### src/rtl/tdm_pkg.sv
// rtl/tdm_pkg.sv - shared types and constants for the TDM demux path
package tdm_pkg;

  typedef enum logic {
    HUNT = 1'b0,
    LOCK = 1'b1
  } state_e;

  localparam int NUM_SLOTS = 4;

  typedef logic [1:0] slot_t;

  localparam slot_t LAST_SLOT = slot_t'(NUM_SLOTS - 1);

  function automatic slot_t next_slot(input slot_t s);
    return (s == LAST_SLOT) ? slot_t'(0) : slot_t'(s + slot_t'(1));
  endfunction

endpackage

### src/rtl/tdm_demux_4ch_if.sv
// rtl/tdm_demux_4ch_if.sv - sample stream in, frame-aligned lane bus out
interface tdm_demux_4ch_if #(
  parameter int W = 8
);
  import tdm_pkg::*;

  logic [W-1:0]   din;
  logic           din_valid;
  logic           frame_sync;
  logic [4*W-1:0] y;
  logic           frame_valid;
  logic           locked;
  slot_t          slot;
  logic           sync_err;

  modport master (
    output din, din_valid, frame_sync,
    input  y, frame_valid, locked, slot, sync_err
  );

  modport slave (
    input  din, din_valid, frame_sync,
    output y, frame_valid, locked, slot, sync_err
  );
endinterface

### src/rtl/tdm_demux_4ch.sv
// rtl/tdm_demux_4ch.sv - frame-aligning 4-slot TDM demultiplexer with flywheel lock
module tdm_demux_4ch
  import tdm_pkg::*;
#(
  parameter int W        = 8,
  parameter int FLYWHEEL = 2
) (
  input  logic              clk,
  input  logic              rst_n,
  tdm_demux_4ch_if.slave    bus
);

  state_e              state_q, state_d;
  slot_t               slot_q, slot_d;
  logic [2:0]          miss_q, miss_d;
  logic [2:0][W-1:0]   shadow_q, shadow_d;
  logic [4*W-1:0]      y_q, y_d;
  logic                fv_q, fv_d;
  logic                err_q, err_d;

  always_ff @(posedge clk) begin
    if (!rst_n) begin
      state_q  <= HUNT;
      slot_q   <= '0;
      miss_q   <= '0;
      shadow_q <= '0;
      y_q      <= '0;
      fv_q     <= 1'b0;
      err_q    <= 1'b0;
    end else begin
      state_q  <= state_d;
      slot_q   <= slot_d;
      miss_q   <= miss_d;
      shadow_q <= shadow_d;
      y_q      <= y_d;
      fv_q     <= fv_d;
      err_q    <= err_d;
    end
  end

  always_comb begin
    state_d  = state_q;
    slot_d   = slot_q;
    miss_d   = miss_q;
    shadow_d = shadow_q;
    y_d      = y_q;
    fv_d     = 1'b0;
    err_d    = 1'b0;

    if (bus.din_valid) begin
      unique case (state_q)
        HUNT: begin
          if (bus.frame_sync) begin
            shadow_d[0] = bus.din;
            slot_d      = slot_t'(1);
            miss_d      = '0;
            state_d     = LOCK;
          end
        end

        LOCK: begin
          if (slot_q == slot_t'(0)) begin
            if (bus.frame_sync) begin
              shadow_d[0] = bus.din;
              slot_d      = slot_t'(1);
              miss_d      = '0;
            end else if (miss_q < 3'(FLYWHEEL)) begin
              // Marker missing but still inside the flywheel window: trust the count.
              shadow_d[0] = bus.din;
              slot_d      = slot_t'(1);
              miss_d      = miss_q + 3'd1;
              err_d       = 1'b1;
            end else begin
              err_d   = 1'b1;
              slot_d  = '0;
              miss_d  = '0;
              state_d = HUNT;
            end
          end else if (bus.frame_sync) begin
            // Early marker: abandon the partial frame and restart on this sample.
            err_d       = 1'b1;
            shadow_d[0] = bus.din;
            slot_d      = slot_t'(1);
            miss_d      = '0;
          end else begin
            unique case (slot_q)
              2'd1:    shadow_d[1] = bus.din;
              2'd2:    shadow_d[2] = bus.din;
              default: begin
                y_d  = {bus.din, shadow_q[2], shadow_q[1], shadow_q[0]};
                fv_d = 1'b1;
              end
            endcase
            slot_d = next_slot(slot_q);
          end
        end

        default: begin
          state_d = HUNT;
          slot_d  = '0;
        end
      endcase
    end
  end

  assign bus.y           = y_q;
  assign bus.frame_valid = fv_q;
  assign bus.sync_err    = err_q;
  assign bus.locked      = (state_q == LOCK);
  assign bus.slot        = slot_q;

endmodule
### src/flat_wrapper.sv
// flat-port wrapper written by rule: the top's interface ports become plain ports
module tdm_demux_4ch_flat import tdm_pkg::*;
#(
  parameter int W        = 8,
  parameter int FLYWHEEL = 2
)
  (clk, rst_n, bus_din, bus_din_valid, bus_frame_sync, bus_y, bus_frame_valid, bus_locked, bus_slot, bus_sync_err);
  tdm_demux_4ch_if #(.W(W)) bus_i ();
  input  logic clk;
  input  logic rst_n;
  input wire logic [$bits(bus_i.din)-1:0] bus_din;
  input wire logic [$bits(bus_i.din_valid)-1:0] bus_din_valid;
  input wire logic [$bits(bus_i.frame_sync)-1:0] bus_frame_sync;
  output wire logic [$bits(bus_i.y)-1:0] bus_y;
  output wire logic [$bits(bus_i.frame_valid)-1:0] bus_frame_valid;
  output wire logic [$bits(bus_i.locked)-1:0] bus_locked;
  output wire logic [$bits(bus_i.slot)-1:0] bus_slot;
  output wire logic [$bits(bus_i.sync_err)-1:0] bus_sync_err;
  assign bus_i.din = bus_din;
  assign bus_i.din_valid = bus_din_valid;
  assign bus_i.frame_sync = bus_frame_sync;
  assign bus_y = bus_i.y;
  assign bus_frame_valid = bus_i.frame_valid;
  assign bus_locked = bus_i.locked;
  assign bus_slot = bus_i.slot;
  assign bus_sync_err = bus_i.sync_err;
  tdm_demux_4ch #(.W(W), .FLYWHEEL(FLYWHEEL)) u_core (.clk(clk), .rst_n(rst_n), .bus(bus_i));
endmodule
### config.mk
export PLATFORM = asap7
export DESIGN_NAME = tdm_demux_4ch_flat
export DESIGN_NICKNAME = d
export VERILOG_FILES = /design/src/rtl/tdm_pkg.sv /design/src/rtl/tdm_demux_4ch_if.sv /design/src/rtl/tdm_demux_4ch.sv /design/src/flat_wrapper.sv
export SDC_FILE = /design/constraint.sdc
export NUM_CORES = 1
export LEC_CHECK = 0
export BUFFER_PORTS_ARGS = -buffer_cell BUFx2_ASAP7_75t_R
export CAP_MARGIN = 30
export CELL_PAD_IN_SITES_DETAIL_PLACEMENT = 0
export CELL_PAD_IN_SITES_GLOBAL_PLACEMENT = 1
export CORE_MARGIN = 1
export CORE_UTILIZATION = 45
export CORNER = BC
export CTS_CLUSTER_DIAMETER = 5
export DETAILED_ROUTE_END_ITERATION = 6
export PLACE_DENSITY = 0.77
export RECOVER_POWER = 50
export REMOVE_ABC_BUFFERS = 1
export SLEW_MARGIN = 10
export SYNTH_ARGS = -nofsm -noshare
export SYNTH_HDL_FRONTEND = slang
export SYNTH_SLANG_ARGS = --single-unit
### constraint.sdc
# times in ps, capacitances in fF
create_clock -name clk -period 200 [get_ports clk]
set_input_delay 0 -clock clk [delete_from_list [all_inputs] [get_ports clk]]
set_output_delay 0 -clock clk [all_outputs]
set_load 1 [all_outputs]
==> impl_metrics.csv, run 1 <==
group,metric,value,unit
outcome,status,"finished clean",
synth,async_flop_share,0,
routing,m4WireLength,58,um
setup_path,endpoint_kind,"flip-flop",
synth,synth_xor_xnor_area_share,0.00405,
clocking,cts_tree,"built",
floorplan,die_w,11.4,um
timing,finalHoldWorstSlack,1.21,ps
floorplan,dieArea,129,um2
timing,setup_slack,11.6,ps
timing,fin_skew,4.04,ps
setup_path,worst-path-max-fanout,16,
placed_design,dp_slack,21.7,ps
synth,synthTopCellsByArea,"DFFHQNx1, OA211x2, NAND2x1, INVx1, BUFx6f",
routing,routed_wl,680,um
setup_path,critical_path_class,"flip-flop to flip-flop",
setup_path,rr_worst_depth,7,
setup_path,rr_startpoint,"u_core.bus.slot[1]$_SDFFE_PN0P_",
setup_path,cp.buffers_inverters,4,
routing,wl_m3,296,um
global_route,grt_usage,0.0673,
timing,max_freq,5310,MHz
setup_path,crit_slowest_cell,"DFFHQNx1",
setup_path,startpoint,"u_core.bus.slot[1]$_SDFFE_PN0P_",
floorplan,initial_core_util,0.461,
timing,drv_slew,0,
synth,synth_simple_gate_area_frac,0.183,
synth,syn-cell-area,39.6,um2
floorplan,num_rows,34,
setup_path,crit_end,"u_core.shadow_q[9]$_SDFFE_PN0P_",
global_route,first_global_vias,2462,
routing,detail_route.vias_per_cell,6.23,
global_route,grt_pass1_wl,1.11,mm
power_and_ir_drop,total_power,864,uW
timing,setup_violations,0,
timing,rsz0062_at_grt,"no",
routing,drc_errors,0,
setup_path,path_cells,"BUFx2, INVx6, OR5x1, BUFx3, NAND2x1, OA211x2, BUFx2",
timing,tightest_slew,68.4,ps
clocking,cts-root-buf,"BUFx2",
synth,synth-compound-area-share,0.203,
clocking,cts_max_path_buffers,2,
setup_path,cp-start-kind,"flip-flop",
power_and_ir_drop,power.leakage,0.0310,uW
routing,wl_per_cell,1.58,um
routing,drtAntennaViolNets,0,
routing,vias,2686,
floorplan,io_pins,49,
setup_path,crit_family,"buffers and inverters",
worst_hold_path,worstHoldPathType,"input port to flip-flop",
routing,drt_pass1_iterations,2,
job,drv_cap,0,
layout,layout-drive-gt1-share,0.485,
setup_path,r2r_end,"u_core.shadow_q[9]$_SDFFE_PN0P_",
synth,ys.warnings.count,1,
setup_path,cp.depth,7,
setup_path,cp.required,238,ps
power_and_ir_drop,ir_drop,4130,uV
global_route,gr-total-overflow,0,
clocking,clkTransAtPathRegs,25,ps
layout,antenna_cells,0,
power_and_ir_drop,power_density,18800,nW/um2
timing,slew_headroom,0.786,
setup_path,max_stage_delay,38,ps
synth,ys_seq_area_frac,0.472,
timing,hold_viol,0,
floorplan,core,85.8,um2
synth,synth_seq_cells,64,
synth,yosys.area.top_type_share,0.472,
placed_design,post-dp-hpwl,439,um
placed_design,port_buffers,48,
setup_path,reg2reg_slack,12,ps
synth,synthDistinctLibCells,29,
floorplan,die_h,11.4,um
layout,layout.nets,371,
synth,netlist_instances,289,
synth,synthAdderAreaFrac,0,
routing,dr.max_layer_used,"M5",
synth,synth_comb_area_leader,"compound AO/OA/AOI/OAI gates",
setup_path,path_common_cell,"BUFx2",
synth,synth-main-ff-cell,"DFFHQNx1",
synth,synth.largest_area_cell,"DFFHQNx1",
clocking,clock_latency,45,ps
clocking,clock_sinks,64,
routing,drt_iter0_drc,26,
clocking,cts-htree-levels,3,
placed_design,place.gp.congestion,0.522,
layout,area_delta_synth_final,16.4,%
routing,wl_m2,299,um
synth,syn_avg_cell_area,0.137,um2
clocking,cts_buffers,9,
timing,post-route-period-util,0.942,
setup_path,crit_arrival,227,ps
timing,period_needed,188,ps
global_route,grt_start_max_net_pins,38,
## worst min-delay path by stage
| stage | from | endpoint | cells past startpoint |
|---|---|---|---|
| finish | bus_din[0] | u_core.shadow_q[8]$_SDFFE_PN0P_ | 4 |
| global route | bus_din[7] | u_core.shadow_q[15]$_SDFFE_PN0P_ | 4 |
| CTS | bus_din[1] | u_core.shadow_q[17]$_SDFFE_PN0P_ | 4 |
| detailed placement | bus_din[2] | u_core.shadow_q[10]$_SDFFE_PN0P_ | 2 |
| global placement | bus_din[2] | u_core.shadow_q[18]$_SDFFE_PN0P_ | 2 |
| floorplan | bus_din_valid | u_core.bus.sync_err$_SDFF_PN0_ | 1 |
## sequential cells by signal, indices dropped and copies added, names as in the netlist
signal	cells
u_core.miss_q	3
u_core.shadow_q	24
u_core.bus.locked	1
u_core.bus.frame_valid	1
u_core.bus.y	32
u_core.bus.sync_err	1
u_core.bus.slot	2
## per-stage QoR
stage          instance area (um2)  utilization  cells  TNS, ps
4_1_cts                       46.1        0.538    431        0
6_report                      46.1        0.537    431        0
2_1_floorplan                 36.5            -    265     -230
3_5_place_dp                  42.8        0.499    389        0
3_3_place_gp                  42.8        0.499    389        0
5_1_grt                       46.1        0.537    431        0
## cells in the mapped netlist (2+ instances only)
master / instances
BUFx12f: 3
BUFx2: 6
OR2x2: 9
AND3x1: 4
DFFHQNx1: 64
OA21x2: 3
OA211x2: 56
AND4x2: 2
NOR2x2: 2
BUFx6f: 9
OR5x1: 3
NAND2x1: 46
BUFx3: 6
AO21x1: 4
INVx1: 49
AOI21x1: 2
OR3x1: 9
## worst reg2reg max path: cells and delay by family, from the launching register on
kind | cells | stage delay (ps)
AOI/OAI and AO/OA | 1 | 20
DFF | 1 | 38
and+or+nand+nor | 2 | 50
buffers and inverters | 4 | 74
## where the power goes
| group | switching (uW) | total (uW) | internal, uW |
|---|---|---|---|
| clock network | 173 | 302 | 129 |
| logic | 33.8 | 66.7 | 32.9 |
| registers | 6.73 | 496 | 489 |
| total | 214 | 864 | 651 |
## logic make-up after synthesis
group                     count (synthesis)
and+or+nand+nor                          79
xor gates and xnor gates                  1
buffers and inverters                    76
DFF                                      64
AOI/OAI and AO/OA                        69
## cell usage in the layout (no fill, tap or decap)
master	n
NAND2x1	46
AO32x1	1
OA31x2	1
BUFx3	4
INVx1	49
AND3x1	4
INVx4	1
INVx6	1
OR2x2	9
AND2x2	1
OA211x2	56
AOI21x1	2
OR2x4	1
BUFx12	1
OR5x1	3
BUFx4f	2
AO221x1	1
AND4x1	2
DFFHQNx1	64
XNOR2x2	1
BUFx6f	2
AND4x2	1
OA21x2	3
AO21x1	4
NOR2x2	2
OAI21x1	1
OR4x1	1
BUFx2	87
OR3x1	9
INVx3	3
## final cells by class
| cell class | count | area [um2] |
|---|---|---|
| fill | 462 | 39.7 |
| multi-input combinational | 149 | 15.4 |
| clock buffer | 13 | 1.20 |
| inverter | 52 | 2.42 |
| tap | 68 | 1.98 |
| timing repair buffer | 83 | 6.25 |
| clock inverter | 2 | 0.146 |
| sequential | 64 | 18.7 |
## timing repair
action,in CTS,in global routing
resized for setup,0,0
hold buffers,27,0
setup buffers,0,0
hold endpoints to repair,38,0
## layer usage
| layer | vias to the layer above | GRT usage |
|---|---|---|
| M3 | 122 | 0.120 |
| M4 | 29 | 0.0262 |
| M5 | 0 | 0.0262 |
| M2 | 1442 | 0.160 |
| M6 | 0 | 0 |
| M1 | 1093 | - |
| M7 | - | 0 |
Note: power is estimated with default switching activity, not from simulation.
==> run 2: changes to the inputs <==
CORE_MARGIN = 0.5   (was 1)
REMOVE_ABC_BUFFERS = default   (was 1)
SLEW_MARGIN = 25   (was 10)
==> run 2 against run 1 <==
Against the previous run: clock skew rose by 0.18 ps; die area fell by 17%; fmax fell by 0.42%; first-iteration DRC count rose to 3.7 times the previous value; sequential share of layout area fell by 0.53 points; sequential cell count did not move; largest power group unchanged; power rose by 15%; hold slack got worse by 0.098 ps; register-to-register slack barely moved; sequential power barely moved.
==> impl_metrics.csv, run 2 (synthesized netlist as in run 1, its figures left out) <==
group,metric,value,unit
placed_design,place_inst,388,
power_and_ir_drop,ir_drop,5750,uV
setup_path,worst-path-max-fanout,11,
clocking,hold_buffers,26,
global_route,first_global_vias,2508,
global_route,grt_pass1_wl,1.11,mm
clocking,clock_latency,46,ps
clocking,cts-root-buf,"BUFx2",
routing,drt_pass1_iterations,2,
clocking,postCtsResizedCells,0,
setup_path,endpoint_kind,"flip-flop",
routing,routed_wl,675,um
routing,drc_errors,0,
clocking,cts-htree-levels,3,
clocking,clkTransAtPathRegs,25,ps
global_route,grt_usage,0.0806,
setup_path,max_stage_delay,63,ps
floorplan,io_pins,49,
timing,fin_skew,4.22,ps
timing,max_freq,5290,MHz
layout,antenna_cells,0,
power_and_ir_drop,p_int,771,uW
timing,drv_slew,0,
timing,tns,0,ps
setup_path,cp-start-kind,"flip-flop",
timing,post-route-period-util,0.946,
layout,layout.nets,370,
routing,drtAntennaViolNets,0,
timing,slew_headroom,0.773,
placed_design,port_buffers,48,
floorplan,die_w,10.4,um
floorplan,initial_core_util,0.464,
routing,detail_route.vias_per_cell,6.20,
timing,hold_viol,0,
global_route,gr-total-overflow,0,
power_and_ir_drop,clock_power_share,0.435,
floorplan,dieArea,108,um2
timing,setup_violations,0,
power_and_ir_drop,p_seq_frac,0.498,
setup_path,crit_slowest_cell,"DFFHQNx1",
routing,wl_m2,283,um
worst_hold_path,worstHoldPathType,"input port to flip-flop",
synth,synth.net_count,301,
floorplan,num_rows,34,
global_route,grt_start_max_net_pins,41,
power_and_ir_drop,power.share.switching,0.226,
power_and_ir_drop,p_switching,225,uW
setup_path,critical_path_class,"flip-flop to flip-flop",
clocking,cts_buffers,9,
clocking,cts_setup_buffers,0,
power_and_ir_drop,power_density,21300,nW/um2
clocking,clock_sinks,64,
timing,tightest_slew,72.5,ps
layout,finalNonFillerCells,431,
layout,layout-drive-gt1-share,0.482,
setup_path,path_cells,"AND4x1, NOR2x1, OA211x2",
setup_path,cp.required,245,ps
routing,vias,2671,
floorplan,core,85.3,um2
routing,wl_per_cell,1.57,um
floorplan,die_h,10.4,um
layout,layout_common_cells,"BUFx2, DFFHQNx1, OA211x2",
clocking,cts_max_path_buffers,2,
timing,rsz0062_at_grt,"no",
layout,layout_commonest_cell,"BUFx2",
setup_path,crit_arrival,234,ps
placed_design,post-dp-hpwl,428,um
routing,wl_m3,328,um
routing,drt_iter0_drc,95,
timing,period_needed,189,ps
layout,area_delta_synth_final,18.0,%
layout,largest_register_ffs,32,
routing,m4WireLength,37,um
placed_design,place.gp.congestion,0.513,
power_and_ir_drop,pwr-share-comb,0.068,
power_and_ir_drop,power.leakage,0.0316,uW
job,drv_cap,0,
outcome,status,"finished clean",
clocking,cts_tree,"built",
==> run 2: worst max-delay path, delay by kind of cell, from the launching register on <==
kind	cells	cell delay, ps
AO/OA/AOI/OAI	1	33
AND/OR/NAND/NOR	2	91
flip-flops	1	63
==> run 2: final timing paths <==
kind,from,end,slack (ps),depth (start not counted)
setup / recovery,u_core.bus.slot[0]$_SDFFE_PN0P_,u_core.shadow_q[3]$_SDFFE_PN0P_,11,3
hold / removal,rst_n,u_core.miss_q[2]$_SDFFE_PN0P_,1,3
setup reg to reg,u_core.bus.slot[0]$_SDFFE_PN0P_,u_core.shadow_q[3]$_SDFFE_PN0P_,11,3
hold reg to reg,u_core.miss_q[2]$_SDFFE_PN0P_,u_core.miss_q[2]$_SDFFE_PN0P_,49,2
==> run 2: layout make-up <==
cell class                      count  area [um2]
Clock buffer                       14        1.95
Inverter                           52        2.42
Timing Repair Buffer               82        6.17
Clock inverter                      2       0.146
Tap cell                           68        1.98
Sequential cell                    64        18.7
Fill cell                         460        38.6
Multi-Input combinational cell    149        15.3
==> run 2: metal layers <==
metal  vias up  global-route usage  part of all wire
M1        1092                   -                 -
M2        1427               0.184              0.42
M3         112               0.155              0.49
M4          40              0.0212             0.055
M5           0              0.0344             0.037
M6           0                   0                 0
M7           -                   0                 0
==> run 2: power by group through the flow <==
stage               combinational (uW)  sequential (uW)  clock (uW)
CTS                               67.5              496         437
detailed placement                56.6              515           0
global placement                  56.9              515           0
floorplan                         50.5              513           0
global route                      70.9              497         452
finish                            67.4              496         433
==> run 2: stage by stage <==
stage,util,hold slack [ps],instance area [um2],setup slack (ps),total power [uW]
4_1_cts,0.548,0.432,46.7,15.7,1000
3_3_place_gp,0.501,25.8,42.7,23.8,572
2_1_floorplan,-,6.89,39.6,28.4,564
6_report,0.547,1.11,46.7,10.8,996
5_1_grt,0.547,0.257,46.7,6.79,1020
3_5_place_dp,0.501,25.2,42.7,22.6,572
==> run 3: changes to the inputs <==
PLACE_DENSITY = 0.82   (was 0.77)
==> run 3 against run 2 <==
Against the previous run: highest routed layer unchanged; cell area increased by 1.2%; critical endpoint is now u_core.shadow_q[10]$_SDFFE_PN0P_; power up 5.5%; fmax is essentially flat; die area unchanged.
==> impl_metrics.csv, run 3 (synthesized netlist as in run 1, its figures left out) <==
group,metric,value,unit
outcome,status,"finished clean",
layout,register_area,18.7,um2
layout,nFillCells,457,
clocking,cts_tree,"built",
clocking,clkTransAtPathRegs,26,ps
timing,tightest_slew,67.3,ps
power_and_ir_drop,power_density,22200,nW/um2
layout,area_delta_synth_final,19.4,%
setup_path,path_common_cell,"BUFx2",
timing,rsz0062_at_grt,"no",
setup_path,endpoint_kind,"flip-flop",
timing,hold_viol,0,
clocking,postCtsResizedCells,0,
routing,drc_errors,0,
floorplan,core,85.3,um2
floorplan,initial_core_util,0.464,
clocking,cts_setup_buffers,0,
floorplan,die_w,10.4,um
timing,setup_violations,0,
floorplan,num_rows,34,
setup_path,crit_arrival,227,ps
global_route,grt_pass1_wl,1.11,mm
routing,routed_wl,668,um
global_route,gr-total-overflow,0,
layout,layout_common_cells,"BUFx2, DFFHQNx1, OA211x2",
timing,period_needed,189,ps
setup_path,cp.buffers_inverters,4,
setup_path,critical_path_class,"flip-flop to flip-flop",
global_route,grt_start_max_net_pins,43,
placed_design,port_buffers,48,
routing,drt_pass1_iterations,2,
layout,finalNonFillerCells,435,
global_route,grt_usage,0.0802,
setup_path,path_cells,"BUFx2, INVx6, OR5x1, BUFx3, NAND2x1, OA211x2, BUFx2",
floorplan,dieArea,108,um2
setup_path,crit_slowest_cell,"DFFHQNx1",
synth,synth.net_count,301,
floorplan,io_pins,49,
floorplan,die_h,10.4,um
clocking,cts_max_path_buffers,2,
global_route,first_global_vias,2495,
timing,fin_skew,3.30,ps
layout,final_util,0.554,
routing,drt_iter0_drc,83,
timing,drv_slew,0,
setup_path,worst-path-max-fanout,16,
clocking,clock_latency,46,ps
job,drv_cap,0,
layout,layout-drive-gt1-share,0.490,
timing,post-route-period-util,0.945,
clocking,clock_sinks,64,
placed_design,place_inst,388,
routing,drtAntennaViolNets,0,
setup_path,cp.required,238,ps
layout,layout.nets,374,
worst_hold_path,worstHoldPathType,"input port to flip-flop",
power_and_ir_drop,power.leakage,0.0320,uW
clocking,cts-htree-levels,3,
layout,layout_commonest_cell,"BUFx2",
timing,slew_headroom,0.790,
power_and_ir_drop,ir_drop,6460,uV
timing,max_freq,5290,MHz
setup_path,cp-start-kind,"flip-flop",
setup_path,max_stage_delay,41,ps
routing,detail_route.vias_per_cell,6.19,
routing,wl_per_cell,1.54,um
layout,multi_input_area,15.4,um2
layout,antenna_cells,0,
placed_design,post-dp-hpwl,433,um
clocking,hold_buffers,26,
clocking,cts_buffers,9,
timing,tns,0,ps
setup_path,crit_family,"buffers and inverters",
layout,largest_register_ffs,32,
timing,finalHoldWorstSlack,1.85,ps
clocking,cts-root-buf,"BUFx2",
routing,vias,2694,
placed_design,place.gp.congestion,0.511,
==> run 3: cell count changes in the layout (fill, tap and decap cells not counted) <==
cell | previous run | this run
BUFx4f | 1 | 0
INVx3 | 3 | 2
NOR2x2 | 1 | 2
BUFx12 | 1 | 3
BUFx2 | 87 | 92
BUFx6f | 2 | 1
NOR2x1 | 1 | 0
==> run 3: worst register-to-register path: cells and delay by family, from the launching register on <==
| kind | cells | stage delay, ps |
|---|---|---|
| buffers and inverters | 4 | 74 |
| AND/OR/NAND/NOR | 2 | 46 |
| flip-flops | 1 | 41 |
| AO/OA/AOI/OAI | 1 | 20 |
==> run 3: area by class of cell <==
class                           instances  area share
Clock inverter                          1     0.00154
Inverter                               52      0.0513
Timing Repair Buffer                   86       0.135
Sequential cell                        64       0.395
Clock buffer                           15      0.0488
Tap cell                               68      0.0420
Multi-Input combinational cell        149       0.326
==> run 3: report_power, final <==
group          total (uW)  switching [uW]  internal (uW)
Sequential            496            6.77            489
Clock                 486             184            302
Combinational        68.6            34.6           34.0
==> run 3: path summary, 6_finish.rpt <==
| kind | from | to | slack (ps) | cells past startpoint |
|---|---|---|---|---|
| worst min-delay path | bus_din[4] | u_core.shadow_q[20]$_SDFFE_PN0P_ | 2 | 4 |
| worst max-delay path | u_core.bus.slot[1]$_SDFFE_PN0P_ | u_core.shadow_q[10]$_SDFFE_PN0P_ | 11 | 7 |
| worst max register to register | u_core.bus.slot[1]$_SDFFE_PN0P_ | u_core.shadow_q[10]$_SDFFE_PN0P_ | 11 | 7 |
| worst min register to register | u_core.miss_q[2]$_SDFFE_PN0P_ | u_core.miss_q[2]$_SDFFE_PN0P_ | 49 | 2 |
==> run 3: layer usage <==
layer,up-vias,routed length (um),global-route usage
M6,0,0,0
M1,1100,-,-
M5,0,26,0.0336
M3,129,334,0.161
M7,-,0,0
M4,40,47,0.0302
M2,1425,259,0.167
==> run 3: through the flow <==
stage	total power, uW	instance area (um2)	setup WS [ps]
2_1_floorplan	564	39.6	28.4
4_1_cts	1050	46.9	16.9
6_report	1050	47.2	11.0
3_5_place_dp	572	42.6	21.3
3_3_place_gp	572	42.6	22.4
5_1_grt	1070	47.2	6.21
